===== src/rtl/i2c_slv_regbank.sv =====
`default_nettype none
// ============================================================================
// Module   : i2c_slv_regbank
// Brief    : I2C slave with glitch-filtered inputs, START/STOP decode, 7-bit
//            address match and a pointer-addressed register bank with
//            auto-increment, shared with a local host port.
// Revision : 1.0 - first release
// ============================================================================
module i2c_slv_regbank #(
    parameter int         DATA_SZ  = 8,
    parameter logic [6:0] ADDR_SLV = 7'h50,
    parameter int         REG_NUM  = 16,
    parameter int         FLT_LEN  = 3
) (
    input  logic                       CLK,
    input  logic                       RST,
    input  logic                       I_SCL,
    input  logic                       I_SDA,
    output logic                       O_SDA_OE,
    input  logic [$clog2(REG_NUM)-1:0] I_HST_ADDR,
    input  logic                       I_HST_WE,
    input  logic [DATA_SZ-1:0]         I_HST_DATA,
    output logic [DATA_SZ-1:0]         O_HST_DATA,
    output logic                       O_WR_STB,
    output logic [$clog2(REG_NUM)-1:0] O_WR_ADDR,
    output logic                       O_RD_STB,
    output logic                       O_BUSY,
    output logic                       O_ERR
);

    localparam int                   c_ptr_w    = $clog2(REG_NUM);
    localparam logic [3:0]           c_flt_last = 4'(FLT_LEN - 1);
    localparam logic [c_ptr_w-1:0]   c_ptr_one  = 1;

    typedef enum logic [3:0] {
        S_IDLE     = 4'd0,
        S_ADDR     = 4'd1,
        S_ADDR_ACK = 4'd2,
        S_PTR      = 4'd3,
        S_PTR_ACK  = 4'd4,
        S_WR       = 4'd5,
        S_WR_ACK   = 4'd6,
        S_RD       = 4'd7,
        S_RD_ACK   = 4'd8,
        S_IGNORE   = 4'd9
    } state_t;

    // ------------------------------------------------------------------
    // Input conditioning: index 0 is SCL, index 1 is SDA
    // ------------------------------------------------------------------
    logic [1:0] w_raw;
    logic [1:0] r_sync1;
    logic [1:0] r_sync2;
    logic [1:0] r_filt;
    logic [1:0] r_filt_d;
    logic [3:0] r_fcnt [2];

    assign w_raw = {I_SDA, I_SCL};

    always_ff @(posedge CLK) begin
        if (RST) begin
            r_sync1  <= 2'b11;
            r_sync2  <= 2'b11;
            r_filt   <= 2'b11;
            r_filt_d <= 2'b11;
            for (int i = 0; i < 2; i++) begin
                r_fcnt[i] <= '0;
            end
        end else begin
            r_sync1  <= w_raw;
            r_sync2  <= r_sync1;
            r_filt_d <= r_filt;
            // The filtered level only moves after FLT_LEN consecutive disagreeing samples
            for (int i = 0; i < 2; i++) begin
                if (r_sync2[i] == r_filt[i]) begin
                    r_fcnt[i] <= '0;
                end else if (r_fcnt[i] == c_flt_last) begin
                    r_filt[i] <= r_sync2[i];
                    r_fcnt[i] <= '0;
                end else begin
                    r_fcnt[i] <= r_fcnt[i] + 4'd1;
                end
            end
        end
    end

    logic w_scl_rise;
    logic w_scl_fall;
    logic w_sda_rise;
    logic w_sda_fall;
    logic w_start;
    logic w_stop;

    assign w_scl_rise = r_filt[0] & ~r_filt_d[0];
    assign w_scl_fall = ~r_filt[0] & r_filt_d[0];
    assign w_sda_rise = r_filt[1] & ~r_filt_d[1];
    assign w_sda_fall = ~r_filt[1] & r_filt_d[1];
    assign w_start    = w_sda_fall & r_filt[0];
    assign w_stop     = w_sda_rise & r_filt[0];

    // ------------------------------------------------------------------
    // Protocol state and register bank
    // ------------------------------------------------------------------
    state_t               r_state;
    logic [7:0]           r_shift;
    logic [2:0]           r_bitcnt;
    logic                 r_phase;
    logic                 r_rw;
    logic                 r_mack;
    logic [c_ptr_w-1:0]   r_ptr;
    logic                 r_sda_oe;
    logic                 r_busy;
    logic                 r_err;
    logic                 r_wr_stb;
    logic [c_ptr_w-1:0]   r_wr_addr;
    logic                 r_rd_stb;
    logic [DATA_SZ-1:0]   r_bank [REG_NUM];
    logic [DATA_SZ-1:0]   r_hst_rdata;

    logic [7:0]           w_byte;
    logic [c_ptr_w-1:0]   w_ptr_inc;
    logic                 w_rx_state;
    logic                 w_in_byte;
    logic                 w_i2c_we;

    assign w_byte     = {r_shift[6:0], r_filt[1]};
    assign w_ptr_inc  = r_ptr + c_ptr_one;
    assign w_rx_state = (r_state == S_ADDR) || (r_state == S_PTR) ||
                        (r_state == S_WR)   || (r_state == S_RD);
    assign w_in_byte  = w_rx_state && (r_bitcnt != 3'd0) && r_busy;
    assign w_i2c_we   = (r_state == S_WR) && w_scl_rise && (r_bitcnt == 3'd7) &&
                        !w_start && !w_stop;

    always_ff @(posedge CLK) begin
        if (RST) begin
            r_state   <= S_IDLE;
            r_shift   <= '0;
            r_bitcnt  <= '0;
            r_phase   <= 1'b0;
            r_rw      <= 1'b0;
            r_mack    <= 1'b0;
            r_ptr     <= '0;
            r_sda_oe  <= 1'b0;
            r_busy    <= 1'b0;
            r_err     <= 1'b0;
            r_wr_stb  <= 1'b0;
            r_wr_addr <= '0;
            r_rd_stb  <= 1'b0;
        end else begin
            r_wr_stb <= 1'b0;
            r_rd_stb <= 1'b0;
            if (w_stop) begin
                if (w_in_byte) begin
                    r_err <= 1'b1;
                end
                r_state  <= S_IDLE;
                r_sda_oe <= 1'b0;
                r_busy   <= 1'b0;
                r_bitcnt <= '0;
                r_phase  <= 1'b0;
            end else if (w_start) begin
                if (w_in_byte) begin
                    r_err <= 1'b1;
                end
                r_state  <= S_ADDR;
                r_sda_oe <= 1'b0;
                r_bitcnt <= '0;
                r_phase  <= 1'b0;
            end else begin
                case (r_state)
                    S_ADDR, S_PTR, S_WR: begin
                        if (w_scl_rise) begin
                            r_shift  <= w_byte;
                            r_bitcnt <= r_bitcnt + 3'd1;
                            if (r_bitcnt == 3'd7) begin
                                r_phase <= 1'b0;
                                if (r_state == S_ADDR) begin
                                    if (w_byte[7:1] == ADDR_SLV) begin
                                        r_state <= S_ADDR_ACK;
                                        r_rw    <= w_byte[0];
                                        r_busy  <= 1'b1;
                                    end else begin
                                        r_state <= S_IGNORE;
                                        r_busy  <= 1'b0;
                                    end
                                end else if (r_state == S_PTR) begin
                                    r_ptr   <= w_byte[c_ptr_w-1:0];
                                    r_state <= S_PTR_ACK;
                                end else begin
                                    r_wr_stb  <= 1'b1;
                                    r_wr_addr <= r_ptr;
                                    r_ptr     <= w_ptr_inc;
                                    r_state   <= S_WR_ACK;
                                end
                            end
                        end
                    end
                    // First falling edge starts the ACK pulse, the second ends it
                    S_ADDR_ACK, S_PTR_ACK, S_WR_ACK: begin
                        if (w_scl_fall) begin
                            if (!r_phase) begin
                                r_sda_oe <= 1'b1;
                                r_phase  <= 1'b1;
                            end else begin
                                r_phase <= 1'b0;
                                if ((r_state == S_ADDR_ACK) && r_rw) begin
                                    r_shift  <= r_bank[r_ptr];
                                    r_sda_oe <= ~r_bank[r_ptr][7];
                                    r_rd_stb <= 1'b1;
                                    r_state  <= S_RD;
                                end else begin
                                    r_sda_oe <= 1'b0;
                                    r_state  <= (r_state == S_ADDR_ACK) ? S_PTR : S_WR;
                                end
                            end
                        end
                    end
                    S_RD: begin
                        if (w_scl_rise) begin
                            r_bitcnt <= r_bitcnt + 3'd1;
                            if (r_bitcnt == 3'd7) begin
                                r_state <= S_RD_ACK;
                                r_phase <= 1'b0;
                            end
                        end else if (w_scl_fall) begin
                            r_shift  <= {r_shift[6:0], 1'b0};
                            r_sda_oe <= ~r_shift[6];
                        end
                    end
                    S_RD_ACK: begin
                        if (w_scl_rise) begin
                            r_mack  <= ~r_filt[1];
                            r_phase <= 1'b1;
                        end else if (w_scl_fall && !r_phase) begin
                            r_sda_oe <= 1'b0;
                        end else if (w_scl_fall && r_phase) begin
                            r_phase <= 1'b0;
                            if (r_mack) begin
                                r_ptr    <= w_ptr_inc;
                                r_shift  <= r_bank[w_ptr_inc];
                                r_sda_oe <= ~r_bank[w_ptr_inc][7];
                                r_rd_stb <= 1'b1;
                                r_state  <= S_RD;
                            end else begin
                                r_sda_oe <= 1'b0;
                                r_state  <= S_IGNORE;
                            end
                        end
                    end
                    S_IDLE, S_IGNORE: begin
                        r_sda_oe <= 1'b0;
                    end
                    default: begin
                        r_state  <= S_IDLE;
                        r_sda_oe <= 1'b0;
                    end
                endcase
            end
        end
    end

    // I2C write is ordered after the host write so it wins on a shared index
    always_ff @(posedge CLK) begin
        if (RST) begin
            for (int i = 0; i < REG_NUM; i++) begin
                r_bank[i] <= '0;
            end
            r_hst_rdata <= '0;
        end else begin
            if (I_HST_WE) begin
                r_bank[I_HST_ADDR] <= I_HST_DATA;
            end
            if (w_i2c_we) begin
                r_bank[r_ptr] <= w_byte;
            end
            r_hst_rdata <= r_bank[I_HST_ADDR];
        end
    end

    assign O_SDA_OE   = r_sda_oe;
    assign O_HST_DATA = r_hst_rdata;
    assign O_WR_STB   = r_wr_stb;
    assign O_WR_ADDR  = r_wr_addr;
    assign O_RD_STB   = r_rd_stb;
    assign O_BUSY     = r_busy;
    assign O_ERR      = r_err;

endmodule
`default_nettype wire


===== config.mk =====
export PLATFORM = ihp-sg13g2
export DESIGN_NAME = i2c_slv_regbank
export DESIGN_NICKNAME = d
export VERILOG_FILES = /design/src/rtl/i2c_slv_regbank.sv
export SDC_FILE = /design/constraint.sdc
export NUM_CORES = 1
export LEC_CHECK = 0
export BUFFER_PORTS_ARGS = -buffer_cell sg13g2_buf_2
export CORE_UTILIZATION = 57
export DETAILED_ROUTE_END_ITERATION = 8
export HOLD_SLACK_MARGIN = 0.1
export PLACE_DENSITY_LB_ADDON = 0.12
export REMOVE_ABC_BUFFERS = 1
export SLEW_MARGIN = 25
export SYNTH_ARGS = -nofsm -noshare
export SYNTH_HDL_FRONTEND = slang
export SYNTH_SLANG_ARGS = --single-unit

===== constraint.sdc =====
create_clock -name CLK -period 1.5 [get_ports CLK]
set_clock_uncertainty 0.2 [all_clocks]
set_input_delay 0.075 -clock CLK [delete_from_list [all_inputs] [get_ports CLK]]
set_output_delay 0.075 -clock CLK [all_outputs]
set_load 0.01 [all_outputs]

* Yosys cells after proc, flatten, opt, wreduce, memory -nomap -nowiden
Memory sizes are Yosys's and may differ from the RTL's. A register that Yosys moved wholly into a read port is not among the register bits. Index checks and enable logic that the tools add are counted.
Word-level totals: bits in registers 38, memory bits (writable) 136, bits of input ports 17, output and inout bits 17, word-level logic and storage cells 253, memories 2
Memory list:
- r_bank | depth 16, width 8, rd ports 3, clocked after Yosys merged registers in 2, wr ports 16, RTL line 117 | logic [DATA_SZ-1:0] r_bank [REG_NUM];
- r_fcnt | depth 2, width 4, rd ports 2, clocked after Yosys merged registers in 0, wr ports 2, RTL line 56 | logic [3:0] r_fcnt [2];
Operators by class: add/subtract/negate cells 4, eq/ne operators 44, multiplexer cells 112, bitwise operators 29, reduce and logical (&&, ||, !) cells 43
Operators with widths (count):
- $mux 4 | 30
- $mux 7 | 10
- $mux 1 | 61
- $ne 3x3->1 const B | 11
- $reduce_and 10->1 | 3
- $ne 2x2->1 const B | 14
- $pmux 7 s4 | 1
- $pmux 4 s5 | 1
- $not 1->1 | 17
- $eq 4x2->1 const B | 4
- $eq 4x3->1 const B | 4
- $mux 8 | 2
- $reduce_or 8->1 | 2
- $reduce_and 7->1 | 2
- $reduce_and 13->1 | 1
- $add 4x1->4 const B | 3
- $reduce_and 6->1 | 2
- $logic_and 1x1->1 | 9
- $reduce_or 3->1 | 3
- $eq 4x4->1 const B | 2
- $pmux 4 s2 | 1
- $eq 7x7->1 const B | 1
- $reduce_or 7->1 | 1
- $and 1x1->1 | 6
- other kinds (23) | 41

* Logic depth before layout (Yosys ltp)
Gate-level depths: netlist (run 1).
depth in word-level cells 11, gate-level depth with buffers 11, depth with buffers taken out 6

* Worst setup path after synthesis (run 1)
No wires, ideal clock.
kind register -> register, start reg r_bitcnt[0], end mem r_bank[0][0], setup time 0.118 ns, arrival 1.232 ns, data required time 1.182 ns, slack -0.050 ns, cell stages (with the launch flop) 10, buffers on the path 3, clock period less this slack 1.550 ns, path through dfrbpq_1 > buf_16 > nand3_1 > nor3_2 > nand3_1 > buf_4 > nor3_2 > nand2_2 > buf_8 > mux2_1
RTL lines:
- start: declaration | RTL line 106 | logic [2:0] r_bitcnt;
- start signal: assignment | RTL line 174 | r_bitcnt <= r_bitcnt + 3'd1;
- start signal: assignment | RTL line 220 | r_bitcnt <= r_bitcnt + 3'd1;
- end: declaration | RTL line 117

==> results.txt, run 1 <==
Outcome: finished, violations left
Failing checks: fanout limit, setup timing
Syn. warnings: 1
Share of cells above drive strength 1: 14.3%
Internal power: 11.4 mW
Top cell type by total area after synthesis: dfrbpq_1
VDD IR-drop max: 23.3 mV
Drt via density: 6.46
Fmax: 617 MHz
Routed len/inst: 32.7 um
Vias in the first global route: 11700
Crit Path Class: reg2reg
Tmin final: 1620 ps
Post-synthesis cell area: 24100 um^2
Crit path arrival time: 1690 ps
Clock root buffer: buf_8
Sequential power share: 48.7%
Ranking of synthesized cells by area: dfrbpq_1 38%, mux2_1 15%, mux4_1 14%
CP required: 1570 ps
Final Hold Viols: 0
Setup ws final: -121 ps
Standard-cell rows: 54
Sequential-to-total area share from yosys stat: 37.7%
Initial Utilization: 57.6%
Clock transition at path regs: 30 ps
GRT overflow: 0
H-tree Lvls: 5
Max clock buf depth: 3
FF-to-FF End: r_bank[0][3]$_DFFE_PP_
Routed Antenna Nets: 0
Dpl ws: -388 ps
Hpwl dp: 45.6 mm
GRT Util Overall: 13.6%
Post-synthesis cell count: 1375
Seq cells post-synth: 186
Worst setup EP type: register
Post-Route WL: 59.9 mm
Die area: 58000 um^2
GP Congestion: 0.568
Worst setup SP type: register
Placed inst area: 27200 um^2
Finish-stage setup viols: 124
Slew headroom: 83.8%
Leak: 959 nW
N_diodes: 0
Nets@finish: 1842
Cell Count, Final, Fillers Out: 1829
CTS sink cnt: 186
Multi-input gate area: 13400 um^2
IO Port Bufs: 33
First-pass DRT Iterations: 5
R2r startpoint: r_bitcnt[2]$_SDFFE_PP0P_
Tap Count: 0
Largest net degree at the start of global routing: 17
Hold Startpoint: r_fcnt[1][0]$_SDFF_PN0_
Worst-Skew Late Latency: 390 ps
Least-Margin Pin Slew: 405 ps
Ys flop type: dfrbpq_1
Layout area overhead: 23.7%
NetSw: 3.05 mW
Most common cell in the netlist: nand2_1
Max-fanout violation count: 1
Worst Setup SP: r_bitcnt[2]$_SDFFE_PP0P_
Hold WC Path Type: reg2reg
Net Sw Frac: 21.2%
Die height: 241 um
Reg2Reg Depth: 10
Yosys cell types: 37
Post-synth top cells: 227 x nand2_1, 204 x mux2_1, 186 x dfrbpq_1
Final slew viol count: 0
PwrDens: 483 nW/um^2
Via count: 11800
Final Instance Area: 29900 um^2
Tcrit/Tclk final: 108%
Total I/O pin count: 34
Yosys top cell area share: 37.7%
Initial DRC count: 985
Synthesized area per cell: 17.6 um^2
CP Capture Point: r_bank[0][3]$_DFFE_PP_
RSZ-0062 raised after global routing: true
Seq. cell area: 9120 um^2
Max_cap viols: 0
Clock Power Share: 33.5%
CTS tree: done
Core ar.: 41900 um^2
Die W: 241 um
Num CTS Buffers: 49
Filler Cell Count: 1898
Placed Cells: 1725
Initial antenna violation count: 0
Share of total power in combinational logic: 17.8%
Worst R2R Setup Slack: -120 ps
DRC: 0
Critical path fanouts, max: 4
Global-route wire length before repair: 89.1 mm
per-stage QoR:
step                      utilization (%)  hold slack [ps]  setup TNS [ps]  power [mW]
after floorplan                         -            -72.3          -95350        8.40
after global placement               64.9             40.8           -6590        9.34
after detailed placement             64.9             42.3          -10310        9.37
after CTS                            70.2              107           -3630        14.2
after global routing                 71.2              108          -23230        14.8
final                                71.2              115           -7240        14.4
placed cells by master (no fill, tap or decap), drive strengths merged:
master	instances
and3	1
or2	12
o21ai	114
a22oi	33
mux4	90
and2	28
inv	26
buf	416
dlygate4sd3	26
mux2	204
nor3	18
a21o	10
nand4	9
tiehi	186
nand2	231
nor2	48
nand3	26
or3	6
dfrbpq	186
nand3b	4
a21oi	35
nand2b	17
a221oi	4
nor4	12
xor2	7
nor2b	69
and4	4
xnor2	7
area by class of cell:
type,count,area share (%)
inverters,20,0.371
flip-flops and latches,186,30.6
clock buffers,49,5.04
clock inverters,6,0.109
repair buffers,393,14.4
tie cells,186,4.52
multi-input cells,989,45.0
metal layers:
layer   GRT usage [%]  wire length (um)  vias up
Metal2           31.9             28600     5541
Metal1              -                 -     5786
Metal5              0               105        -
Metal4          0.317              3070       14
Metal3           23.0             28100      466
worst min path at each step:
stage / slack [ps] / end / depth (start not counted)
after global routing: 110 / r_bank[1][7]$_DFFE_PP_ / 6
after detailed placement: 40 / r_sync1[0]$_SDFF_PP1_ / 2
after CTS: 110 / r_bank[14][2]$_DFFE_PP_ / 7
after floorplan: -70 / O_ERR$_SDFFE_PP0P_ / 1
final: 110 / r_fcnt[1][0]$_SDFF_PN0_ / 1
after global placement: 40 / r_sync1[0]$_SDFF_PP1_ / 2
sequential cells by signal, indices dropped and copies added (netlist names), named ones only:
| register | count |
|---|---|
| r_fcnt | 8 |
| O_SDA_OE | 1 |
| r_state | 4 |
| r_sync1 | 2 |
| O_ERR | 1 |
| r_shift | 7 |
| r_phase | 1 |
| O_WR_STB | 1 |
| r_sync2 | 2 |
| r_filt_d | 2 |
| r_bitcnt | 3 |
| r_filt | 2 |
| O_HST_DATA | 8 |
| O_BUSY | 1 |
| r_mack | 1 |
| r_ptr | 4 |
| O_RD_STB | 1 |
| r_bank | 128 |
| O_WR_ADDR | 4 |
| r_rw | 1 |
power by group through the flow:
stage,Combinational [mW],Clock [mW],Sequential [mW]
after detailed placement,2.28,0,7.08
after global routing,2.74,5.07,7.04
final,2.57,4.83,7.03
after global placement,2.26,0,7.08
after floorplan,1.12,0,7.28
after CTS,2.37,4.84,7.03
critical path, stage by stage, from the launching register on:
cell	delay [ps]
dfrbpq_1	180
nand3_1	90
buf_4	100
nor3_2	90
nand3_1	110
buf_4	120
nor3_2	90
buf_8	110
nand2_2	120
buf_2	140
mux2_1	140
cells by family after synthesis:
| group | share of synthesized area, % |
|---|---|
| XOR/XNOR | 0.842 |
| multiplexers | 29.5 |
| other | 0.0301 |
| flip-flops | 37.7 |
| AO/OA/AOI/OAI | 7.87 |
| buffers and inverters | 7.22 |
| AND/OR/NAND/NOR | 16.7 |
timing repair:
action / CTS / global route
endpoints found under the setup margin: 145 / 152
endpoints found under the hold margin: 150 / 0
pin swaps: 2 / 19
setup buffers: 4 / 22
hold buffers: 26 / 0
resized for setup: 41 / 51
Note: power is estimated with default switching activity, not from simulation.
==> run 2, diff against run 1 <==
Settings changed: CORE_MARGIN set to 20, CORE_UTILIZATION 57 to 50.
==> run 2 against run 1 <==
Against the previous run: the flow still finishes with violations (fanout limit, setup timing); non-clock buffer count increased by 3; fmax fell by 1.2%; sequential share of layout area decreased by 0.21 points; clock power rose by 1%.
==> results.txt, run 2 (same netlist as run 1, synthesis figures left out) <==
Initial DRC count: 768 (-22%)
Metal3 WL: 29.8 mm (+5.9%)
Post-Route WL: 62.6 mm (+4.5%)
DRC: 0 (unchanged)
Clock transition at path regs: 30 ps (about the same)
Layout area overhead: 24.6%
Least-Margin Pin Slew: 302 ps (-103 ps)
Worst setup EP type: register
Outcome: finished, violations left
Worst path max stage delay: 180 ps (about the same)
Metal2 WL: 29.6 mm (+3.4%)
Clock root buffer: buf_8
RSZ-0062 raised after global routing: true
Biggest register: r_bank
Die W: 260 um (+7.9%)
Reg2Reg Depth: 10 (unchanged)
Routed Antenna Nets: 0 (unchanged)
Routed len/inst: 34.2 um (+4.3%)
Crit-path cells: nand3_1 -> buf_4 -> nor3_2 -> nand3_1 -> buf_4 -> nor2b_2 -> buf_1 -> nand2_2 -> buf_8 -> mux2_1
Failing checks: fanout limit, setup timing
GRT Util Overall: 11.9% (-1.6 points)
Worst R2R Setup Slack: -140 ps (-20 ps)
Final Hold Viols: 0 (unchanged)
Crit path arrival time: 1700 ps (about the same)
N_diodes: 0 (unchanged)
CTS sink cnt: 186 (unchanged)
Total I/O pin count: 34 (unchanged)
Global-route wire length before repair: 91.0 mm (+2.2%)
Hold Startpoint: r_fcnt[1][0]$_SDFF_PN0_
Delay-heaviest family, CP: simple AND/OR/NAND/NOR gates
Slew headroom: 88.0% (+4.1 points)
Leak: 1270 nW (+33%)
Max_cap viols: 0 (unchanged)
IO Port Bufs: 33 (unchanged)
Nets@finish: 1845 (+0.16%)
Largest net degree at the start of global routing: 17 (unchanged)
Hpwl dp: 47.8 mm (+4.7%)
PwrDens: 486 nW/um^2 (+0.49%)
FF-to-FF End: r_bank[13][6]$_DFFE_PP_
Tap Count: 0 (unchanged)
R2r startpoint: r_bitcnt[2]$_SDFFE_PP0P_
Filler Cell Count: 2360 (+24%)
H-tree Lvls: 5 (unchanged)
Worst-Skew Late Latency: 380 ps (about the same)
VDD IR-drop max: 8.54 mV (-63%)
Finish-stage setup viols: 133 (+7.3%)
Bufs and invs on worst path: 4 (unchanged)
Num CTS Buffers: 49 (unchanged)
Die height: 260 um (+7.9%)
Vias in the first global route: 11700 (-0.66%)
End-of-flow core utilization: 63.6% (-7.6 points)
Share of cells above drive strength 1: 15.3% (+1.1 points)
Via count: 11800 (-0.35%)
Most frequent cells in the layout: 213 x nand2_1, 204 x mux2_1, 201 x buf_1
First-pass DRT Iterations: 5 (unchanged)
CP required: 1560 ps (about the same)
Hold Path Depth: 1 (unchanged)
Max clock buf depth: 3 (unchanged)
Tmin final: 1640 ps (+19.9 ps)
Die area: 67500 um^2 (+16%)
Placed Cells: 1724 (-0.058%)
Initial antenna violation count: 0 (unchanged)
Crit Path Class: reg2reg
Most common cell after layout, fill and taps aside: nand2_1
Tcrit/Tclk final: 109% (+1.3 points)
CTS tree: done
Dpl ws: -165 ps (+223 ps)
Hold WC Path Type: reg2reg
Max-fanout violation count: 1 (unchanged)
Cell Count, Final, Fillers Out: 1832 (+0.16%)
Worst hold endpoint: r_fcnt[1][0]$_SDFF_PN0_
Hold WS: 117 ps (+2.53 ps)
GP Congestion: 0.528 (-7.0%)
Wire length on Metal4: 2.98 mm (-2.8%)
Number of flip-flops in the largest register: 128 (unchanged)
Final slew viol count: 0 (unchanged)
Critical-path top delay cell: dfrbpq_1
Worst setup SP type: register
Initial Utilization: 51.1% (-6.5 points)
GRT overflow: 0 (unchanged)
Standard-cell rows: 57 (+5.6%)
Fmax: 609 MHz (-1.2%)
Critical path fanouts, max: 7 (+3)
Setup ws final: -141 ps (-19.9 ps)
Core ar.: 47300 um^2 (+13%)
Drt via density: 6.42 (-0.51%)
[run 2: worst max path at each step]
stage	cells after the start	end	slack, ps	start
6_report	10	r_bank[13][6]$_DFFE_PP_	-140	r_bitcnt[2]$_SDFFE_PP0P_
5_1_grt	10	r_bank[5][7]$_DFFE_PP_	-200	r_bitcnt[2]$_SDFFE_PP0P_
3_3_place_gp	7	r_shift[1]$_SDFFE_PP0P_	-140	r_ptr[0]$_SDFFE_PP0P_
4_1_cts	10	r_bank[0][0]$_DFFE_PP_	-120	r_bitcnt[0]$_SDFFE_PP0P_
2_1_floorplan	6	r_bank[12][0]$_DFFE_PP_	-1140	RST
3_5_place_dp	7	r_shift[1]$_SDFFE_PP0P_	-160	r_ptr[0]$_SDFFE_PP0P_
[run 2: metal layers]
metal / vias up / part of all wire (%) / global-route usage (%)
Metal1: 5790 / - / -
Metal2: 5500 / 47 / 27.7
Metal3: 458 / 48 / 20.6
Metal4: 18 / 4.8 / 0.121
Metal5: - / 0.38 / 0.0708
[run 2: metrics by stage]
stage	setup TNS [ps]	instance area [um^2]	power [mW]
2_1_floorplan	-95350	23800	8.40
3_3_place_gp	-11920	27400	9.52
3_5_place_dp	-11480	27400	9.55
4_1_cts	-8380	29500	14.5
5_1_grt	-21190	30100	15.0
6_report	-12340	30100	14.6
[run 2: final cells by class]
type | count | area, um^2 | share of cell area, %
repair buffers | 396 | 4470 | 14.9
multi-input cells | 989 | 13500 | 44.8
inverters | 20 | 111 | 0.368
flip-flops and latches | 186 | 9120 | 30.3
clock buffers | 49 | 1500 | 5.00
clock inverters | 6 | 32.7 | 0.109
tie cells | 186 | 1350 | 4.49
[run 2: where the power goes]
group | switching [mW] | total [mW] | internal, mW
Combinational | 1.37 | 2.69 | 1.31
Sequential | 0.105 | 7.03 | 6.92
Clock | 1.71 | 4.89 | 3.18
Total | 3.19 | 14.6 | 11.4
[run 2: repair_timing]
item | CTS | global route
setup endpoints to repair | 144 | 149
hold endpoints to repair | 148 | 0
gates cloned | 0 | 0
setup buffers | 4 | 29
hold buffers | 23 | 0
pin swaps | 11 | 37
gates resized for setup | 35 | 56
==> run 3, diff against run 2 <==
Settings changed: CORE_ASPECT_RATIO set to 2.
==> run 3 against run 2 <==
Against the previous run: the run still ends with fanout limit, setup timing unresolved; critical path type is now in2reg; flip-flop and latch count unchanged; non-clock buffer count down 22; sequential power about the same.
==> results.txt, run 3 (same netlist as run 1, synthesis figures left out) <==
Worst setup SP type: input pin
Sequential power share: 43.2% (-4.9 points)
Final Instance Area: 30600 um^2 (+1.7%)
Final slew viol count: 0 (unchanged)
Crit-path cells: buf_2 -> dlygate4sd3_1 -> a21oi_2 -> nand3_1 -> buf_4 -> nor2_2 -> nand2_2 -> buf_8 -> mux2_1
GRT Util Overall: 12.0% (+0.031 points)
Max-fanout violation count: 1 (unchanged)
PwrDens: 533 nW/um^2 (+9.8%)
H-tree Lvls: 5 (unchanged)
Outcome: finished, violations left
Crit Path Class: in2reg
GRT overflow: 0 (unchanged)
Max_cap viols: 0 (unchanged)
Max clock buf depth: 3 (unchanged)
CTS sink cnt: 186 (unchanged)
VDD IR-drop max: 5.64 mV (-34%)
Clock root buffer: buf_16
Die area: 68500 um^2 (+1.6%)
Hold WC Path Type: reg2reg
Tmin final: 1620 ps (-24.3 ps)
Worst path max stage delay: 530 ps (+350 ps)
Die height: 351 um (+35%)
Least-Margin Pin Slew: 342 ps (+40.4 ps)
Vias in the first global route: 11500 (-1.6%)
Net Sw Frac: 20.3% (-1.5 points)
CTS tree: done
Final Hold Viols: 0 (unchanged)
Num CTS Buffers: 49 (unchanged)
Layout area overhead: 26.7%
Clock transition at path regs: 20 ps (about the same)
Tap Count: 0 (unchanged)
Share of total power in combinational logic: 16.0% (-2.4 points)
Leak: 1270 nW (-0.19%)
Via count: 11900 (+1.5%)
Finish-stage setup viols: 137 (+3.0%)
Number of flip-flops in the largest register: 128 (unchanged)
DRC: 0 (unchanged)
Dpl ws: -117 ps (+47.3 ps)
Global-route wire length before repair: 90.2 mm (-0.86%)
Initial DRC count: 1005 (+31%)
Drt via density: 6.60 (+2.7%)
Failing checks: fanout limit, setup timing
Worst setup EP type: register
Initial antenna violation count: 0 (unchanged)
Metal3 WL: 21.6 mm (-27%)
Tcrit/Tclk final: 108% (-1.6 points)
Routed len/inst: 33.9 um (-0.69%)
End-of-flow core utilization: 64.4% (+0.80 points)
Post-Route WL: 61.4 mm (-1.9%)
Internal power: 13.0 mW (+14%)
IO Port Bufs: 33 (unchanged)
Clock Power Share: 40.8% (+7.3 points)
Fmax: 618 MHz (+1.5%)
Wire length on Metal4: 5.78 mm (+94%)
CP required: 1480 ps (-80 ps)
Largest net degree at the start of global routing: 17 (unchanged)
Critical-path top delay cell: dlygate4sd3_1
Die W: 195 um (-25%)
Most frequent cells in the layout: 216 x nand2_1, 204 x mux2_1, 186 x tiehi
Setup ws final: -117 ps (+24.3 ps)
Worst-Skew Late Latency: 310 ps (-70 ps)
Core ar.: 47500 um^2 (+0.44%)
Slew headroom: 86.3% (-1.6 points)
Most common cell after layout, fill and taps aside: nand2_1
RSZ-0062 raised after global routing: true
Total I/O pin count: 34 (unchanged)
Initial Utilization: 50.9% (-0.22 points)
GP Congestion: 0.531 (+0.64%)
Share of cells above drive strength 1: 16.0% (+0.63 points)
Metal2 WL: 34.0 mm (+15%)
Crit path arrival time: 1600 ps (-100 ps)
Routed Antenna Nets: 0 (unchanged)
Critical path fanouts, max: 6 (-1)
First-pass DRT Iterations: 4 (-1)
NetSw: 3.32 mW (+4.0%)
Worst R2R Setup Slack: -70 ps (+70 ps)
Hpwl dp: 49.4 mm (+3.5%)
Biggest register: r_bank
Placed inst area: 27500 um^2 (+0.32%)
N_diodes: 0 (unchanged)
Standard-cell rows: 81 (+42%)
Nets@finish: 1823 (-1.2%)
[run 3: cell count changes in the layout (fill, tap and decap cells not counted), sizes merged]
cell,delta
dlygate4sd3,-6
buf,-16
[run 3: final timing paths]
kind                                               start  depth (start not counted)                      to
worst max-delay path                                 RST                          9  r_bank[2][5]$_DFFE_PP_
worst min-delay path               r_sync1[1]$_SDFF_PP1_                          1   r_sync2[1]$_SDFF_PP1_
worst max register to register  r_bitcnt[2]$_SDFFE_PP0P_                          9  r_bank[2][5]$_DFFE_PP_
worst min register to register     r_sync1[1]$_SDFF_PP1_                          1   r_sync2[1]$_SDFF_PP1_
[run 3: routing by layer]
layer | global-route usage (%) | vias to the layer above | share of wire [%]
Metal2 | 34.4 | 5578 | 55
Metal5 | 0 | - | 0.0098
Metal1 | - | 5760 | -
Metal3 | 14.8 | 598 | 35
Metal4 | 1.22 | 6 | 9.4
[run 3: final cells by class]
type,count,area [um^2]
Fill cell,2348,16900
Multi-Input combinational cell,989,13400
Sequential cell,186,9130
Timing Repair Buffer,374,4310
Clock buffer,49,2220
Tie cell,186,1350
Inverter,20,109
Clock inverter,6,32.7
[run 3: stage by stage]
| stage | hold WS, ps | std cells | power [mW] | setup TNS, ps |
|---|---|---|---|---|
| finish | 92.8 | 1810 | 16.3 | -11330 |
| global route | 106 | 1810 | 16.8 | -19250 |
| CTS | 102 | 1797 | 16.2 | -5880 |
| detailed placement | 46.3 | 1721 | 9.51 | -6050 |
| global placement | 42.5 | 1721 | 9.50 | -5010 |
| floorplan | -72.3 | 1381 | 8.40 | -95350 |
[run 3: critical path, delay by kind of cell]
| family | cells | cell delay (ps) |
|---|---|---|
| buffers and inverters | 4 | 890 |
| AND/OR/NAND/NOR | 3 | 390 |
| multiplexers | 1 | 130 |
| AO/OA/AOI/OAI | 1 | 110 |
[run 3: timing repair]
item | 4_1_cts | 5_1_grt
endpoints found under the setup margin | 144 | 154
gates resized for setup | 26 | 53
hold buffers | 17 | 0
pin swaps | 12 | 24
setup buffers | 5 | 15
hold endpoints to repair | 124 | 0
[run 3: power groups by stage]
stage               Sequential (mW)  Clock (mW)  Combinational, mW
floorplan                      7.28           0               1.12
global placement               7.08           0               2.42
detailed placement             7.08           0               2.43
CTS                            7.04        6.69               2.48
global route                   7.06        6.91               2.80
finish                         7.05        6.66               2.60
